--- config.mk ---
export PLATFORM = asap7
export DESIGN_NAME = alu_sequencer
export DESIGN_NICKNAME = d
export VERILOG_FILES = /design/src/rtl/alu_sequencer.sv
export SDC_FILE = /design/constraint.sdc
export NUM_CORES = 1
export LEC_CHECK = 0
export BUFFER_PORTS_ARGS = -buffer_cell BUFx2_ASAP7_75t_R
export CORE_UTILIZATION = 40
export CORNER = BC
export DETAILED_ROUTE_END_ITERATION = 16
export PLACE_DENSITY = 0.65
export SLEW_MARGIN = 20
export SYNTH_ARGS = -nofsm -noshare
export SYNTH_HDL_FRONTEND = slang
export SYNTH_SLANG_ARGS = --single-unit
--- constraint.sdc ---
# times in ps, capacitances in fF
create_clock -name CLK -period 382 [get_ports CLK]
set_clock_uncertainty 10 [all_clocks]
set_input_delay 38.2 -clock CLK [delete_from_list [all_inputs] [get_ports CLK]]
set_output_delay 38.2 -clock CLK [all_outputs]
set_load 2 [all_outputs]
--- src/rtl/alu_sequencer.sv ---
// Command sequencer for an external arithmetic unit: accepts one operation,
// issues it, waits a bounded time for the result and holds it until consumed.
module alu_sequencer #(
   parameter int unsigned inWidth  = 7,
   parameter int unsigned outWidth = 15,
   parameter int unsigned TIMEOUT  = 4
) (
   input  logic                CLK,
   input  logic                RST,
   input  logic                CMD_VALID,
   output logic                CMD_READY,
   input  logic [inWidth:0]    CMD_A,
   input  logic [inWidth:0]    CMD_B,
   input  logic [1:0]          CMD_FUN,
   output logic [inWidth:0]    A,
   output logic [inWidth:0]    B,
   output logic [1:0]          ALU_FUN,
   output logic                Arith_Enable,
   input  logic [outWidth:0]   Arith_OUT,
   input  logic                Carry_OUT,
   input  logic                Arith_Flag,
   output logic                RES_VALID,
   input  logic                RES_READY,
   output logic [outWidth:0]   RES_DATA,
   output logic                RES_CARRY,
   output logic                RES_ERR,
   output logic                BUSY,
   output logic [15:0]         OP_COUNT
);

   localparam int unsigned OPW = inWidth + 1;
   localparam int unsigned RW  = outWidth + 1;
   localparam int unsigned CNTW = 16;
   localparam int unsigned CW  = (TIMEOUT > 1) ? $clog2(TIMEOUT) : 1;

   localparam logic [1:0] FUN_ADD = 2'b00;
   localparam logic [1:0] FUN_SUB = 2'b01;
   localparam logic [1:0] FUN_DIV = 2'b11;

   typedef enum logic [1:0] {IDLE, ISSUE, WAIT, HOLD} state_t;

   state_t            state, state_n;
   logic [CW-1:0]     wait_cnt, wait_cnt_n;
   logic [OPW-1:0]    a_n, b_n;
   logic [1:0]        fun_n;
   logic              en_n, valid_n, carry_n, err_n;
   logic [RW-1:0]     data_n;
   logic [CNTW-1:0]   count_n;
   logic              carry_c;

   // Carry_OUT is deliberately ignored; carry is reconstructed from the operands.
   logic unused_carry_out;
   assign unused_carry_out = Carry_OUT;

   // Result carry derived from the latched operation.
   always_comb begin
      carry_c = 1'b0;
      case (ALU_FUN)
         FUN_ADD: carry_c = Arith_OUT[OPW];
         FUN_SUB: carry_c = (A < B);
         default: carry_c = 1'b0;
      endcase
   end

   always_comb begin
      state_n    = state;
      wait_cnt_n = wait_cnt;
      a_n        = A;
      b_n        = B;
      fun_n      = ALU_FUN;
      en_n       = 1'b0;
      valid_n    = RES_VALID;
      data_n     = RES_DATA;
      carry_n    = RES_CARRY;
      err_n      = RES_ERR;
      count_n    = OP_COUNT;
      case (state)
         IDLE: begin
            if (CMD_VALID && CMD_READY) begin
               a_n   = CMD_A;
               b_n   = CMD_B;
               fun_n = CMD_FUN;
               // Divide by zero never reaches the unit.
               if ((CMD_FUN == FUN_DIV) && (CMD_B == '0)) begin
                  state_n = HOLD;
                  valid_n = 1'b1;
                  err_n   = 1'b1;
                  data_n  = '0;
                  carry_n = 1'b0;
               end else begin
                  state_n = ISSUE;
                  en_n    = 1'b1;
               end
            end
         end
         ISSUE: begin
            state_n    = WAIT;
            wait_cnt_n = '0;
         end
         WAIT: begin
            if (Arith_Flag) begin
               state_n = HOLD;
               valid_n = 1'b1;
               data_n  = Arith_OUT;
               err_n   = 1'b0;
               carry_n = carry_c;
            end else if (wait_cnt == CW'(TIMEOUT - 1)) begin
               state_n = HOLD;
               valid_n = 1'b1;
               data_n  = '0;
               err_n   = 1'b1;
               carry_n = 1'b0;
            end else begin
               wait_cnt_n = wait_cnt + CW'(1);
            end
         end
         HOLD: begin
            if (RES_READY) begin
               state_n = IDLE;
               valid_n = 1'b0;
               count_n = OP_COUNT + CNTW'(1);
            end
         end
         default: state_n = IDLE;
      endcase
   end

   // Every output is a flop loaded from its next-state value.
   always_ff @(posedge CLK or posedge RST) begin
      if (RST) begin
         state        <= IDLE;
         wait_cnt     <= '0;
         CMD_READY    <= 1'b1;
         BUSY         <= 1'b0;
         A            <= '0;
         B            <= '0;
         ALU_FUN      <= '0;
         Arith_Enable <= 1'b0;
         RES_VALID    <= 1'b0;
         RES_DATA     <= '0;
         RES_CARRY    <= 1'b0;
         RES_ERR      <= 1'b0;
         OP_COUNT     <= '0;
      end else begin
         state        <= state_n;
         wait_cnt     <= wait_cnt_n;
         CMD_READY    <= (state_n == IDLE);
         BUSY         <= (state_n != IDLE);
         A            <= a_n;
         B            <= b_n;
         ALU_FUN      <= fun_n;
         Arith_Enable <= en_n;
         RES_VALID    <= valid_n;
         RES_DATA     <= data_n;
         RES_CARRY    <= carry_n;
         RES_ERR      <= err_n;
         OP_COUNT     <= count_n;
      end
   end

endmodule
--- asap7_excerpts/config.mk ---
# Excerpt of asap7/config.mk
# A value set with ?= is a default, which the design's own settings replace.
export DONT_USE_CELLS          = *x1p*_ASAP7* *xp*_ASAP7*
export DONT_USE_CELLS          += SDF* ICG*
export IO_PLACER_H             ?= M4
export IO_PLACER_V             ?= M5
export MIN_ROUTING_LAYER       ?= M2
export MIN_CLK_ROUTING_LAYER   ?= M4
export MAX_ROUTING_LAYER       ?= M7
--- asap7_excerpts/tech.lef ---
# Excerpt of asap7/lef/asap7_tech_1x_201209.lef
LAYER M2
  TYPE ROUTING ;
  DIRECTION HORIZONTAL ;
  WIDTH 0.018 ;
  PITCH 0.045 0.036 ;
END M2
LAYER M3
  TYPE ROUTING ;
  DIRECTION VERTICAL ;
  PITCH 0.036 ;
  WIDTH 0.018 ;
END M3
LAYER M4
  TYPE ROUTING ;
  DIRECTION HORIZONTAL ;
  PITCH 0.048 ;
  WIDTH 0.024 ;
END M4
LAYER M5
  TYPE ROUTING ;
  DIRECTION VERTICAL ;
  PITCH 0.048 ;
  WIDTH 0.024 ;
END M5
LAYER M6
  TYPE ROUTING ;
  DIRECTION HORIZONTAL ;
  PITCH 0.064 ;
  WIDTH 0.032 ;
END M6
LAYER M7
  TYPE ROUTING ;
  DIRECTION VERTICAL ;
  PITCH 0.064 ;
  WIDTH 0.032 ;
  TYPE ROUTING ;
  DIRECTION VERTICAL ;
END M7
# Excerpt of asap7/lef/asap7sc7p5t_28_R_1x_220121a.lef
SITE asap7sc7p5t
  CLASS CORE ;
  SIZE 0.054 BY 0.270 ;
END asap7sc7p5t
--- asap7_excerpts/setRC.tcl ---
# Excerpt of asap7/setRC.tcl
# Resistance in kohm and capacitance in fF, per um of wire. Final timing uses extracted values instead.
set_layer_rc -layer M2 -resistance 4.62311E-02 -capacitance 1.84542E-01
set_layer_rc -layer M3 -resistance 3.63251E-02 -capacitance 1.53955E-01
set_layer_rc -layer M4 -resistance 2.03083E-02 -capacitance 1.89434E-01
set_layer_rc -layer M5 -resistance 1.93005E-02 -capacitance 1.71593E-01
set_layer_rc -layer M6 -resistance 1.18619E-02 -capacitance 1.76146E-01
set_layer_rc -layer M7 -resistance 1.25311E-02 -capacitance 1.47030E-01
set_wire_rc -signal -resistance 3.23151E-02 -capacitance 1.73323E-01
set_wire_rc -clock -resistance 5.13971E-02 -capacitance 1.44549E-01
--- asap7_excerpts/cells.lib ---
/* Excerpt of the cell library that the flow read, with its values unchanged. Cells: for some kinds
   of gate, the type with the most total area after synthesis of run 1. It also covers part of the
   worst setup path after layout of run 1. Some of that path's arcs have their delay table, in full.
   Further tables are examples, with their first few index points only. All files have the units and
   conditions of the first. Other cells, attributes and tables are omitted. */
/* asap7/lib/NLDM/asap7sc7p5t_AO_RVT_FF_nldm_211120.lib.gz */
library (asap7sc7p5t_AO_RVT_FF_nldm_211120) {
  delay_model : table_lookup;
  capacitive_load_unit (1,ff);
  leakage_power_unit : "1pW";
  time_unit : "1ps";
  voltage_unit : "1V";
  nom_temperature : 0;
  nom_voltage : 0.77;
  operating_conditions (PVT_0P77V_0C) {
    process : 1;
    temperature : 0;
    voltage : 0.77;
  }
  cell (AO22x1_ASAP7_75t_R) {
    area : 0.13122;
    leakage_power () {
      value : 71.8776;
    }
    pin (Y) {
      direction : output;
      function : "(A1 * A2) + (B1 * B2)";
    }
    pin (A1) {
      direction : input;
      capacitance : 0.415121;
    }
    pin (A2) {
      direction : input;
      capacitance : 0.451093;
    }
    pin (B1) {
      direction : input;
      capacitance : 0.439486;
    }
    pin (B2) {
      direction : input;
      capacitance : 0.466129;
    }
  }
}
/* asap7/lib/NLDM/asap7sc7p5t_INVBUF_RVT_FF_nldm_220122.lib.gz */
library (asap7sc7p5t_INVBUF_RVT_FF_nldm_211120) {
  lu_table_template (delay_template_7x7_x1) {
    variable_1 : input_net_transition;
    variable_2 : total_output_net_capacitance;
  }
  cell (INVx1_ASAP7_75t_R) {
    area : 0.04374;
    leakage_power () {
      value : 32.6162;
    }
    pin (Y) {
      direction : output;
      function : "!A";
      timing () {
        related_pin : "A";
        timing_sense : negative_unate;
        timing_type : combinational;
        cell_rise (delay_template_7x7_x1) {
          index_1 ("5, 10, 20, 40, 80, 160, 320");
          index_2 ("0.72, 1.44, 2.88, 5.76, 11.52, 23.04, 46.08");
          values ( \
            "5.14806, 7.10554, 10.9386, 18.4988, 33.611, 63.8098, 124.057", \
            "6.61307, 8.77241, 12.5882, 20.1878, 35.2695, 65.3812, 125.717", \
            "8.68634, 11.5546, 16.0743, 23.6779, 38.7117, 68.7532, 129.057", \
            "11.5826, 15.3862, 21.4407, 30.6086, 45.8807, 76.0423, 136.01", \
            "15.5679, 20.7902, 28.861, 41.2033, 59.6935, 89.9615, 149.886", \
            "21.3729, 28.3053, 39.0587, 55.8996, 80.5968, 117.616, 178.899", \
            "30.1036, 39.2435, 53.6985, 75.924, 109.691, 159.007, 233.942" \
          );
        }
      }
    }
    pin (A) {
      direction : input;
      capacitance : 0.683716;
    }
  }
}
/* asap7/lib/NLDM/asap7sc7p5t_OA_RVT_FF_nldm_211120.lib.gz */
library (asap7sc7p5t_OA_RVT_FF_nldm_211120) {
  cell (OA21x2_ASAP7_75t_R) {
    area : 0.10206;
    leakage_power () {
      value : 118.393;
    }
    pin (Y) {
      direction : output;
      function : "(A1 * B) + (A2 * B)";
    }
    pin (A1) {
      direction : input;
      capacitance : 0.618357;
    }
    pin (A2) {
      direction : input;
      capacitance : 0.64849;
    }
    pin (B) {
      direction : input;
      capacitance : 0.636321;
    }
  }
}
/* asap7/lib/NLDM/asap7sc7p5t_SIMPLE_RVT_FF_nldm_211120.lib.gz */
library (asap7sc7p5t_SIMPLE_RVT_FF_nldm_250407) {
  lu_table_template (delay_template_7x7) {
    variable_1 : input_net_transition;
    variable_2 : total_output_net_capacitance;
  }
  cell (OR2x2_ASAP7_75t_R) {
    area : 0.08748;
    cell_leakage_power : 106.799;
    leakage_power () {
      value : 106.799;
    }
    pin (Y) {
      direction : output;
      function : "(A) + (B)";
    }
    pin (A) {
      direction : input;
      capacitance : 0.574119;
    }
    pin (B) {
      direction : input;
      capacitance : 0.572042;
    }
  }
  cell (OR3x1_ASAP7_75t_R) {
    area : 0.08748;
    pin (Y) {
      direction : output;
      function : "(A) + (B) + (C)";
      timing () {
        related_pin : "C";
        timing_sense : positive_unate;
        timing_type : combinational;
        cell_fall (delay_template_7x7) {
          index_1 ("5, 10, 20, 40, 80, 160, 320");
          index_2 ("0.72, 1.44, 2.88, 5.76, 11.52, 23.04, 46.08");
          values ( \
            "19.7481, 22.3152, 26.5745, 33.9556, 47.627, 74.3527, 127.546", \
            "20.6325, 23.1986, 27.4568, 34.8433, 48.5186, 75.2448, 128.466", \
            "22.3352, 24.8895, 29.1497, 36.5426, 50.231, 76.9363, 130.167", \
            "24.8863, 27.5249, 31.9081, 39.4055, 53.1461, 79.8719, 133.097", \
            "28.8688, 31.6153, 36.1276, 43.787, 57.6517, 84.5071, 137.781", \
            "35.5537, 38.5003, 43.2339, 51.0964, 65.1403, 92.0723, 145.468", \
            "46.9844, 50.262, 55.4162, 63.687, 78.1133, 105.19, 158.615" \
          );
        }
      }
    }
    pin (A) {
      direction : input;
      capacitance : 0.653695;
    }
    pin (B) {
      direction : input;
      capacitance : 0.613187;
    }
    pin (C) {
      direction : input;
      capacitance : 0.646268;
    }
  }
}
/* asap7/lib/NLDM/asap7sc7p5t_SEQ_RVT_FF_nldm_220123.lib */
library (asap7sc7p5t_SEQ_RVT_FF_nldm_220123) {
  lu_table_template (delay_template_7x7) {
    variable_1 : input_net_transition;
    variable_2 : total_output_net_capacitance;
  }
  power_lut_template (passive_power_template_7x1) {
    variable_1 : input_transition_time;
  }
  cell (DFFASRHQNx1_ASAP7_75t_R) {
    area : 0.37908;
    leakage_power () {
      value : 190.671;
    }
    pin (QN) {
      direction : output;
      function : "IQN";
      timing () {
        related_pin : "CLK";
        timing_sense : non_unate;
        timing_type : rising_edge;
        cell_rise (delay_template_7x7) {
          index_1 ("5, 10, 20, 40, 80, 160, 320");
          index_2 ("0.72, 1.44, 2.88, 5.76, 11.52, 23.04, 46.08");
          values ( \
            "36.9439, 40.4758, 46.3054, 55.9834, 72.4464, 103.23, 163.707", \
            "38.459, 42.001, 47.8334, 57.5094, 74.0094, 104.727, 165.441", \
            "41.1668, 44.7092, 50.5411, 60.2201, 76.7139, 107.432, 168.159", \
            "45.1073, 48.6359, 54.4694, 64.1477, 80.6348, 111.372, 172.001", \
            "50.24, 53.786, 59.6159, 69.2883, 85.7843, 116.456, 177.253", \
            "56.9003, 60.432, 66.263, 75.9417, 92.3965, 123.158, 183.723", \
            "64.9872, 68.507, 74.3301, 83.9773, 100.474, 131.281, 191.669" \
          );
        }
      }
    }
    pin (CLK) {
      direction : input;
      capacitance : 0.503152;
      internal_power () {
        when : "(!D * !RESETN * !SETN * !QN)";
        rise_power (passive_power_template_7x1) {
          index_1 ("5, 10");
          values ( \
            "0.3345, 0.32966" \
          );
        }
      }
    }
    pin (D) {
      direction : input;
      capacitance : 0.623429;
    }
    pin (RESETN) {
      direction : input;
      capacitance : 0.802909;
    }
    pin (SETN) {
      direction : input;
      capacitance : 1.16446;
    }
    ff (IQN,IQNN) {
      clear : "!SETN";
      clocked_on : "CLK";
      next_state : "!D";
      preset : "!RESETN";
    }
  }
}
=== Use of the excerpt's cells after synthesis of run 1 ===
{| class="wikitable"
|+ Instances and area
! library cell !! count !! area of all instances (sq um)
|-
| DFFASRHQNx1 || 60 || 22.745
|-
| INVx1 || 67 || 2.931
|-
| AO22x1 || 18 || 2.362
|-
| OA21x2 || 23 || 2.347
|-
| OR2x2 || 19 || 1.662
|-
| OR3x1 || 6 || 0.525
|-
| types not in the excerpt (23) || 72 || 8.675
|-
| total || 265 || 41.247
|}

=== Cell delays on the worst setup path of the routed design of run 1 ===
Extracted parasitics: loads include the wires, and delays are computed at the effective capacitance, not at the whole load.

* Path kind: register to register
* Launch clock arrival: 42.9 ps

{| class="wikitable"
|+ Arc by arc
! library cell !! pins !! edges !! wire delay to the input (ps) !! input transition (ps) !! load (fF) !! arc delay (ps)
|-
| DFFASRHQNx1 || CLK -> QN || rise -> rise || 0.0 || 20.0 || 8.38 || 67.2
|-
| NAND2x1 || B -> Y || rise -> fall || 0.8 || 60.9 || 2.22 || 16.7
|-
| OR3x1 || C -> Y || fall -> fall || 0.2 || 23.6 || 15.12 || 57.7
|-
| INVx1 || A -> Y || fall -> rise || 1.2 || 83.4 || 16.12 || 70.9
|-
| OA21x2 || A2 -> Y || rise -> rise || 5.3 || 113.2 || 0.92 || 29.5
|}

* Arrival time: 292.5 ps
* Data required time: 402.6 ps
* Slack: 110.1 ps

==> flow_summary.ini, run 1 <==
[run_status]
status = finished clean

[logic_synthesis]
ys_seq_elements = 60
synth_cell_types = 29
async_flop_share_pct = 100
synthSimpleGateAreaFrac_pct = 11.4
ys_top_cells_by_count = INVx1 (67), DFFASRHQNx1 (60), OA21x2 (23)
synth_compound_area_share_pct = 18.3
yosysWarnings = 1
synth_comb_area_leader = compound AO/OA/AOI/OAI gates
postSynthAreaPerCell_um2 = 0.156
synthAdderAreaFrac_pct = 0
synthFlopType = DFFASRHQNx1
synth_top_area_cell = DFFASRHQNx1
netlist_instances = 265
yosysSeqAreaShare_pct = 55.1
synth_top_area_share_pct = 55.1
synthTopCellsByArea = DFFASRHQNx1 (55%), INVx1 (7.1%), AO22x1 (5.7%)
synth.most_common_cell = INVx1
synth_area_um2 = 41.2
synthXorXnorAreaFrac_pct = 6.01

[layout]
finalNonFillerCells = 518
finalCoreUtilization_pct = 54.6
area_growth_pct = 33.5
n_fill_cell = 541
antennaDiodeCount = 0
final_layout_size_suffix_gt1_share_pct = 44.6
fin_nets = 479

[global_routing]
grt_overflow = 0
grt_max_degree = 41
grt_pass1_vias = 2821
grt_pass1_wl_um = 1330
grtUsageTotal_pct = 7.04

[sta]
setup_tns_ps = 0
fin_crit_sh_pct = 71.2
drv_slew = 0
grt_setup_unrepaired = false
fmax_ghz = 3.68
relSlewSlack_pct = 64.6
whs_ps = 4.52
hold_viol_final = 0
tightest_slew_ps = 113
setup_viol = 0
period_needed_ps = 272

[routing]
dr.pass1.iters = 2
wl_m4_um = 63
wl_per_cell_um = 1.56
drc = 0
vias = 2957
wirelength_m2_um = 312
routed_wl_um = 809
dr_wl_m3_um = 379
via_per_inst = 5.71
drtAntennaViolNets = 0
drtIter0Drc = 75

[worst_setup_path]
end_kind = flop
worstPathCellList = NAND2x1, OR3x1, INVx1, OA21x2
crit_family = simple AND/OR/NAND/NOR gates
crit_fanout = 20
critical_path_class = reg -> reg
crit_arrival_ps = 293
r2r_cells = 4
required_ps = 403
path_depth = 4
cpPeakStageDelay_ps = 71
crit_buf_inv = 1
worstSetupStartpointType = flop
r2r_slack_ps = 110
slowest_stage = INVx1

[floorplan]
initial_utilization_pct = 40.9
dieWidth_um = 12.2
fp-row-count = 37
dieHeight_um = 12.2
dieArea_um2 = 148
core_um2 = 101
io-pin-count = 96

[pwr]
power.leakage_nw = 24.5
p_per_area_mw_per_mm2 = 20800
peakVddDrop_mv = 5.75

[placement]
post-dp-hpwl_um = 598
io_buffers = 94
dpl.cell_count = 484
gp_congestion = 0.528

[clock_network]
cts_resized = 0
clk-insertion-delay-late_ps = 45
numCtsBuffers = 9
cts_tree = built
clock-sinks = 60
ctsLongestPathBuffers = 2
htree_levels = 3
ctsRootBufferMaster = BUFx2
path_clk_slew_ps = 22

[hold_path]
hold_class = in -> reg
worstHoldPathCells = 3

[run]
maxCapViolations = 0
## layout by cell type (no fill, tap or decap), types with 6 or more instances in the layout
cell and n:
BUFx2 124, TIEHIx1 60, OR2x2 19, XNOR2x2 10, AO22x1 18, DFFASRHQNx1 60
INVx1 66, OA21x2 23, OR3x1 6
## area by class of cell
class | instances | area (um2) | share of cell area [%]
inverter | 67 | 2.95 | 5.35
tie | 60 | 2.62 | 4.76
timing repair buffer | 113 | 8.25 | 15.0
multi-input combinational | 128 | 14.7 | 26.7
tap | 74 | 2.16 | 3.92
clock buffer | 16 | 1.63 | 2.96
sequential | 60 | 22.7 | 41.3
## logic make-up after synthesis
group	Yosys count
buffers and inverters	76
AOI/OAI and AO/OA	63
DFF	60
and+or+nand+nor	50
xor gates and xnor gates	15
other	1
## per-layer routing
metal  share of wire (%)  GRT usage (%)  up-vias
M1                     -              -     1138
M2                    39           15.3     1596
M3                    47           13.5      159
M4                   7.8           2.42       64
M5                   6.6           3.75        0
M6                     0              0        0
M7                     0              0        -
## where the power goes
| part | internal [W] | switching (W) | total [W] |
|---|---|---|---|
| Sequential | 0.000382 | 0.0000779 | 0.000460 |
| Clock | 0.0000935 | 0.0000818 | 0.000175 |
| Combinational | 0.000266 | 0.000243 | 0.000508 |
## tightest hold or removal path, stage by stage
cell	delay (ps)
BUFx2	10
BUFx2	12
AO22x1	13
## metrics by stage
| step | area (um2) | total power, W | worst slack, ps |
|---|---|---|---|
| 4_1_cts | 55.0 | 0.00115 | 111 |
| 3_3_place_gp | 52.1 | 0.000973 | 116 |
| 5_1_grt | 55.1 | 0.00119 | 97.1 |
| 2_1_floorplan | 43.8 | 0.000830 | 156 |
| 6_report | 55.1 | 0.00114 | 110 |
| 3_5_place_dp | 52.1 | 0.000976 | 116 |
## state kept, by name (all words and copies together) (netlist names)
| register | flops |
|---|---|
| A | 8 |
| RES_ERR | 1 |
| OP_COUNT | 16 |
| BUSY | 1 |
| CMD_READY | 1 |
| Arith_Enable | 1 |
| state | 2 |
| B | 8 |
| RES_DATA | 16 |
| RES_CARRY | 1 |
| wait_cnt | 2 |
| RES_VALID | 1 |
| ALU_FUN | 2 |
## worst paths after layout
check                                      startpoint                 endpoint
worst max-delay path               state[1]$_DFF_PP0_         B[6]$_DFFE_PP0P_
worst min-delay path                     Arith_OUT[5]  RES_DATA[5]$_DFFE_PP0P_
worst max register to register     state[1]$_DFF_PP0_         B[6]$_DFFE_PP0P_
worst min register to register  RES_VALID$_DFFE_PP0P_    RES_VALID$_DFFE_PP0P_
max in group asynchronous                         RST  RES_DATA[7]$_DFFE_PP0P_
min in group asynchronous                         RST  OP_COUNT[5]$_DFFE_PP0P_
## what timing repair did
item,in CTS,in global routing
hold buffers,17,1
endpoints found under the setup margin,0,0
setup buffers,0,0
hold endpoints to repair,35,1
Power figures use the tool's default switching activity.
==> run 2: changes to the inputs <==
Settings changed: PLACE_DENSITY 0.65 to 0.68.
Clock period 382 ps to 220 ps, I/O delays scaled along.
==> flow_summary.ini, run 2 (synthesis results as in run 1) <==
[run_status]
status = finished clean

[run]
maxCapViolations = 0

[placement]
post-dp-hpwl_um = 623
io_buffers = 94
dp_worst_setup_slack_ps = 6.04
gp_congestion = 0.526

[clock_network]
ctsRootBufferMaster = BUFx2
htree_levels = 3
ctsLongestPathBuffers = 2
path_clk_slew_ps = 22
cts_tree = built
clock-sinks = 60
numCtsBuffers = 9
clk-insertion-delay-late_ps = 44

[routing]
vias = 3257
drtIter0Drc = 39
dr.pass1.iters = 3
via_per_inst = 5.59
wl_per_cell_um = 1.52
routed_wl_um = 889
drc = 0
drtAntennaViolNets = 0

[floorplan]
io-pin-count = 96
fp-row-count = 37
dieWidth_um = 12.2
dieArea_um2 = 148
initial_utilization_pct = 40.9
core_um2 = 101
dieHeight_um = 12.2

[sta]
fmax_ghz = 4.64
period_needed_ps = 216
hold_viol_final = 0
tightest_slew_ps = 75.0
relSlewSlack_pct = 76.6
layout_setup_ws_ps = 4.35
fin_crit_sh_pct = 98.0
setup_viol = 0
drv_slew = 0

[worst_setup_path]
r2r-start = state[1]$_DFF_PP0_
r2r_end = OP_COUNT[10]$_DFFE_PP0P_
required_ps = 240
crit_fanout = 9
worstSetupStartpointType = flop
worstPathCellList = OR5x1, OR5x2, OR5x1, XNOR2x1
end_kind = flop
critPathCapture = OP_COUNT[10]$_DFFE_PP0P_
slowest_stage = OR5x2
crit_arrival_ps = 236
critical_path_class = reg -> reg
cp_common_cell = OR5x1
r2r_slack_ps = 4
cpPeakStageDelay_ps = 49
r2r_cells = 4
critical_path.startpoint = state[1]$_DFF_PP0_

[layout]
antennaDiodeCount = 0
area_growth_pct = 45.7
fin_nets = 545
top_regs = OP_COUNT x16, RES_DATA x16
final_common_cell = BUFx2
finalCoreUtilization_pct = 59.6
final_layout_size_suffix_gt1_share_pct = 51.9
final_cell_mix = BUFx2 (178), INVx1 (66), DFFASRHQNx1 (60), TIEHIx1 (60), OA21x2 (23)
n_fill_cell = 536

[pwr]
p_per_area_mw_per_mm2 = 34400
power.leakage_nw = 28.1
finalPower_w = 0.00207
peakVddDrop_mv = 11.0

[global_routing]
grtUsageTotal_pct = 7.57
grt_pass1_wl_um = 1440
grt_max_degree = 40
grt_pass1_vias = 3113
grt_overflow = 0

[hold_path]
hold_class = in -> async
## run 2: changes by cell type in the layout (fill, tap and decap cells not counted), sizes merged
cell and delta:
BUF +65
## run 2: critical path: cells and delay by family (launching register included)
kind	cells	cell delay, ps
XOR/XNOR	1	10
AND/OR/NAND/NOR	3	134
flip-flops	1	45
## run 2: layer usage
layer	GRT usage, %	up-vias	wire (um)
M2	16.0	1746	317
M4	2.18	59	70
M1	-	1270	-
M6	0	0	0
M7	0	-	0
M3	15.2	182	450
M5	3.95	0	51
## run 2: worst min path at each step
stage / end / cells after the start
finish: OP_COUNT[5]$_DFFE_PP0P_ / 4
global route: OP_COUNT[4]$_DFFE_PP0P_ / 4
CTS: RES_DATA[12]$_DFFE_PP0P_ / 4
detailed placement: RES_DATA[3]$_DFFE_PP0P_ / 2
global placement: RES_DATA[4]$_DFFE_PP0P_ / 2
floorplan: RES_DATA[0]$_DFFE_PP0P_ / 1
## run 2: repair_timing
item,in CTS,in global routing
endpoints found under the hold margin,60,12
endpoints found under the setup margin,0,5
hold buffers,61,12
setup buffers,0,1
gates resized for setup,0,1
## run 2: report_power, final
group / internal (W) / switching (W)
Combinational: 0.000516 / 0.000466
Sequential: 0.000663 / 0.000117
Clock: 0.000167 / 0.000141
Total: 0.00135 / 0.000724
## run 2: final cells by class
cell class	count	area [um2]	share of cell area, %
Clock buffer	15	1.62	2.69
Inverter	67	2.95	4.90
Multi-Input combinational cell	128	14.7	24.5
Sequential cell	60	22.7	37.8
Tap cell	74	2.16	3.59
Tie cell	60	2.62	4.37
Timing Repair Buffer	179	13.3	22.1
## run 2: metrics by stage
stage	TNS, ps	instance area (um2)	hold WS (ps)	instances
2_1_floorplan	-2.09	43.8	13.9	324
3_3_place_gp	0	53.1	25.5	494
3_5_place_dp	0	53.1	25.7	494
4_1_cts	0	59.1	0.0482	570
5_1_grt	-0.198	60.1	0.281	583
6_report	0	60.1	2.04	583
==> run 3: changes to the inputs <==
--- a/config.mk
+++ b/config.mk
@@ -9,4 +9,6 @@
 export CORE_UTILIZATION = 40
 export CORNER = BC
+export CTS_BUF_LIST = BUFx16f_ASAP7_75t_R
+export CTS_CLUSTER_SIZE = 8
 export DETAILED_ROUTE_END_ITERATION = 16
 export PLACE_DENSITY = 0.68
==> constraint.sdc (replaced) <==
# times in ps, capacitances in fF
create_clock -name CLK -period 220 [get_ports CLK]
set_clock_uncertainty 10 [all_clocks]
set_input_delay 33 -clock CLK [delete_from_list [all_inputs] [get_ports CLK]]
set_output_delay 33 -clock CLK [all_outputs]
set_load 2 [all_outputs]
==> flow_summary.ini, run 3 (synthesis results as in run 1) <==
[placement]
gp_congestion = 0.525
post-dp-hpwl_um = 638
io_buffers = 94

[global_routing]
grt_pass1_wl_um = 1360
grt_pass1_vias = 2898
grtUsageTotal_pct = 7.13
grt_overflow = 0
grt_max_degree = 24

[sta]
grt_setup_unrepaired = false
setup_viol = 0
drv_slew = 0
hold_viol_final = 0
tightest_slew_ps = 78.9
relSlewSlack_pct = 75.3
fin_crit_sh_pct = 91.8
period_needed_ps = 202
whs_ps = 0.635
fmax_ghz = 4.95

[layout]
multiInputGateArea_um2 = 14.7
area_growth_pct = 38.7
fin_nets = 483
final_cell_mix = BUFx2 (103), INVx1 (68), DFFASRHQNx1 (60), TIEHIx1 (60), OA21x2 (23)
n_fill_cell = 562
final_common_cell = BUFx2
final_layout_size_suffix_gt1_share_pct = 44.5
top_regs = OP_COUNT x16, RES_DATA x16
antennaDiodeCount = 0
register_area_um2 = 22.7

[worst_setup_path]
crit_arrival_ps = 212
critical_path_class = reg -> reg
worstSetupStartpointType = flop
crit_buf_inv = 1
worstPathCellList = OR5x1, OR5x1, BUFx3, NOR2x1, XNOR2x2
r2r-start = state[1]$_DFF_PP0_
cp_common_cell = OR5x1
slowest_stage = OR5x1
crit_fanout = 9
r2r_slack_ps = 18
required_ps = 231
crit_family = simple AND/OR/NAND/NOR gates
cpPeakStageDelay_ps = 46
critical_path.startpoint = state[1]$_DFF_PP0_
end_kind = flop

[floorplan]
dieArea_um2 = 148
dieHeight_um = 12.2
core_um2 = 101
initial_utilization_pct = 40.9
fp-row-count = 37
dieWidth_um = 12.2
io-pin-count = 96

[clock_network]
numCtsBuffers = 9
ctsRootBufferMaster = BUFx16f
clock-sinks = 60
htree_levels = 3
ctsLongestPathBuffers = 2
cts_tree = built
postCtsSetupBuffers = 0
clk-insertion-delay-late_ps = 36
path_clk_slew_ps = 8

[routing]
via_per_inst = 5.85
drtIter0Drc = 62
routed_wl_um = 820
drc = 0
dr.pass1.iters = 3
vias = 3047
drtAntennaViolNets = 0
wl_per_cell_um = 1.57

[pwr]
finalPower_w = 0.00228
p_per_area_mw_per_mm2 = 39900
peakVddDrop_mv = 12.3
power.leakage_nw = 27.4

[run_status]
status = finished clean

[run]
maxCapViolations = 0

[hold_path]
hold_class = in -> reg
hp-start = Arith_OUT[14]
==> run 3: per-layer routing <==
layer  routed length, um  global-route usage [%]  vias up
M5                    52                    3.59        0
M4                    68                    2.61       61
M1                     -                       -     1146
M3                   392                    13.7      168
M7                     0                       0        -
M6                     0                       0        0
M2                   307                    15.5     1672
==> run 3: report_power, final <==
part	leakage (nW)	internal [W]	switching, W
clock	3.10	0.000377	0.000186
combinational	17.2	0.000482	0.000449
sequential	7.04	0.000670	0.000118
==> run 3: worst paths after layout <==
path | end | cells past startpoint
setup / recovery | OP_COUNT[11]$_DFFE_PP0P_ | 5
max in group asynchronous | RES_DATA[3]$_DFFE_PP0P_ | 3
min in group asynchronous | OP_COUNT[4]$_DFFE_PP0P_ | 2
setup reg to reg | OP_COUNT[11]$_DFFE_PP0P_ | 5
hold / removal | RES_DATA[14]$_DFFE_PP0P_ | 2
hold reg to reg | RES_VALID$_DFFE_PP0P_ | 1
==> run 3: what timing repair did <==
item                                    in CTS  in global routing
endpoints found under the setup margin       0                  0
gates resized for setup                      0                  0
hold buffers                                 6                  3
hold endpoints to repair                     6                  3
==> run 3: area by class of cell <==
type | instances | area share [%]
tie cells | 60 | 4.59
multi-input cells | 128 | 25.7
clock buffers | 9 | 5.05
well taps | 74 | 3.77
clock inverters | 6 | 0.561
flip-flops and latches | 60 | 39.8
repair buffers | 117 | 15.4
inverters | 67 | 5.15
==> run 3: per-stage QoR <==
step	instance area, um2	cells	util, %	worst slack, ps	setup TNS [ps]
after floorplan	43.8	324	-	-1.05	-2.09
after global placement	53.3	497	52.9	8.23	0
after detailed placement	53.3	497	52.9	8.85	0
after CTS	57.0	518	56.5	17.5	0
after global routing	57.2	521	56.7	11.7	0
final	57.2	521	56.7	18.0	0
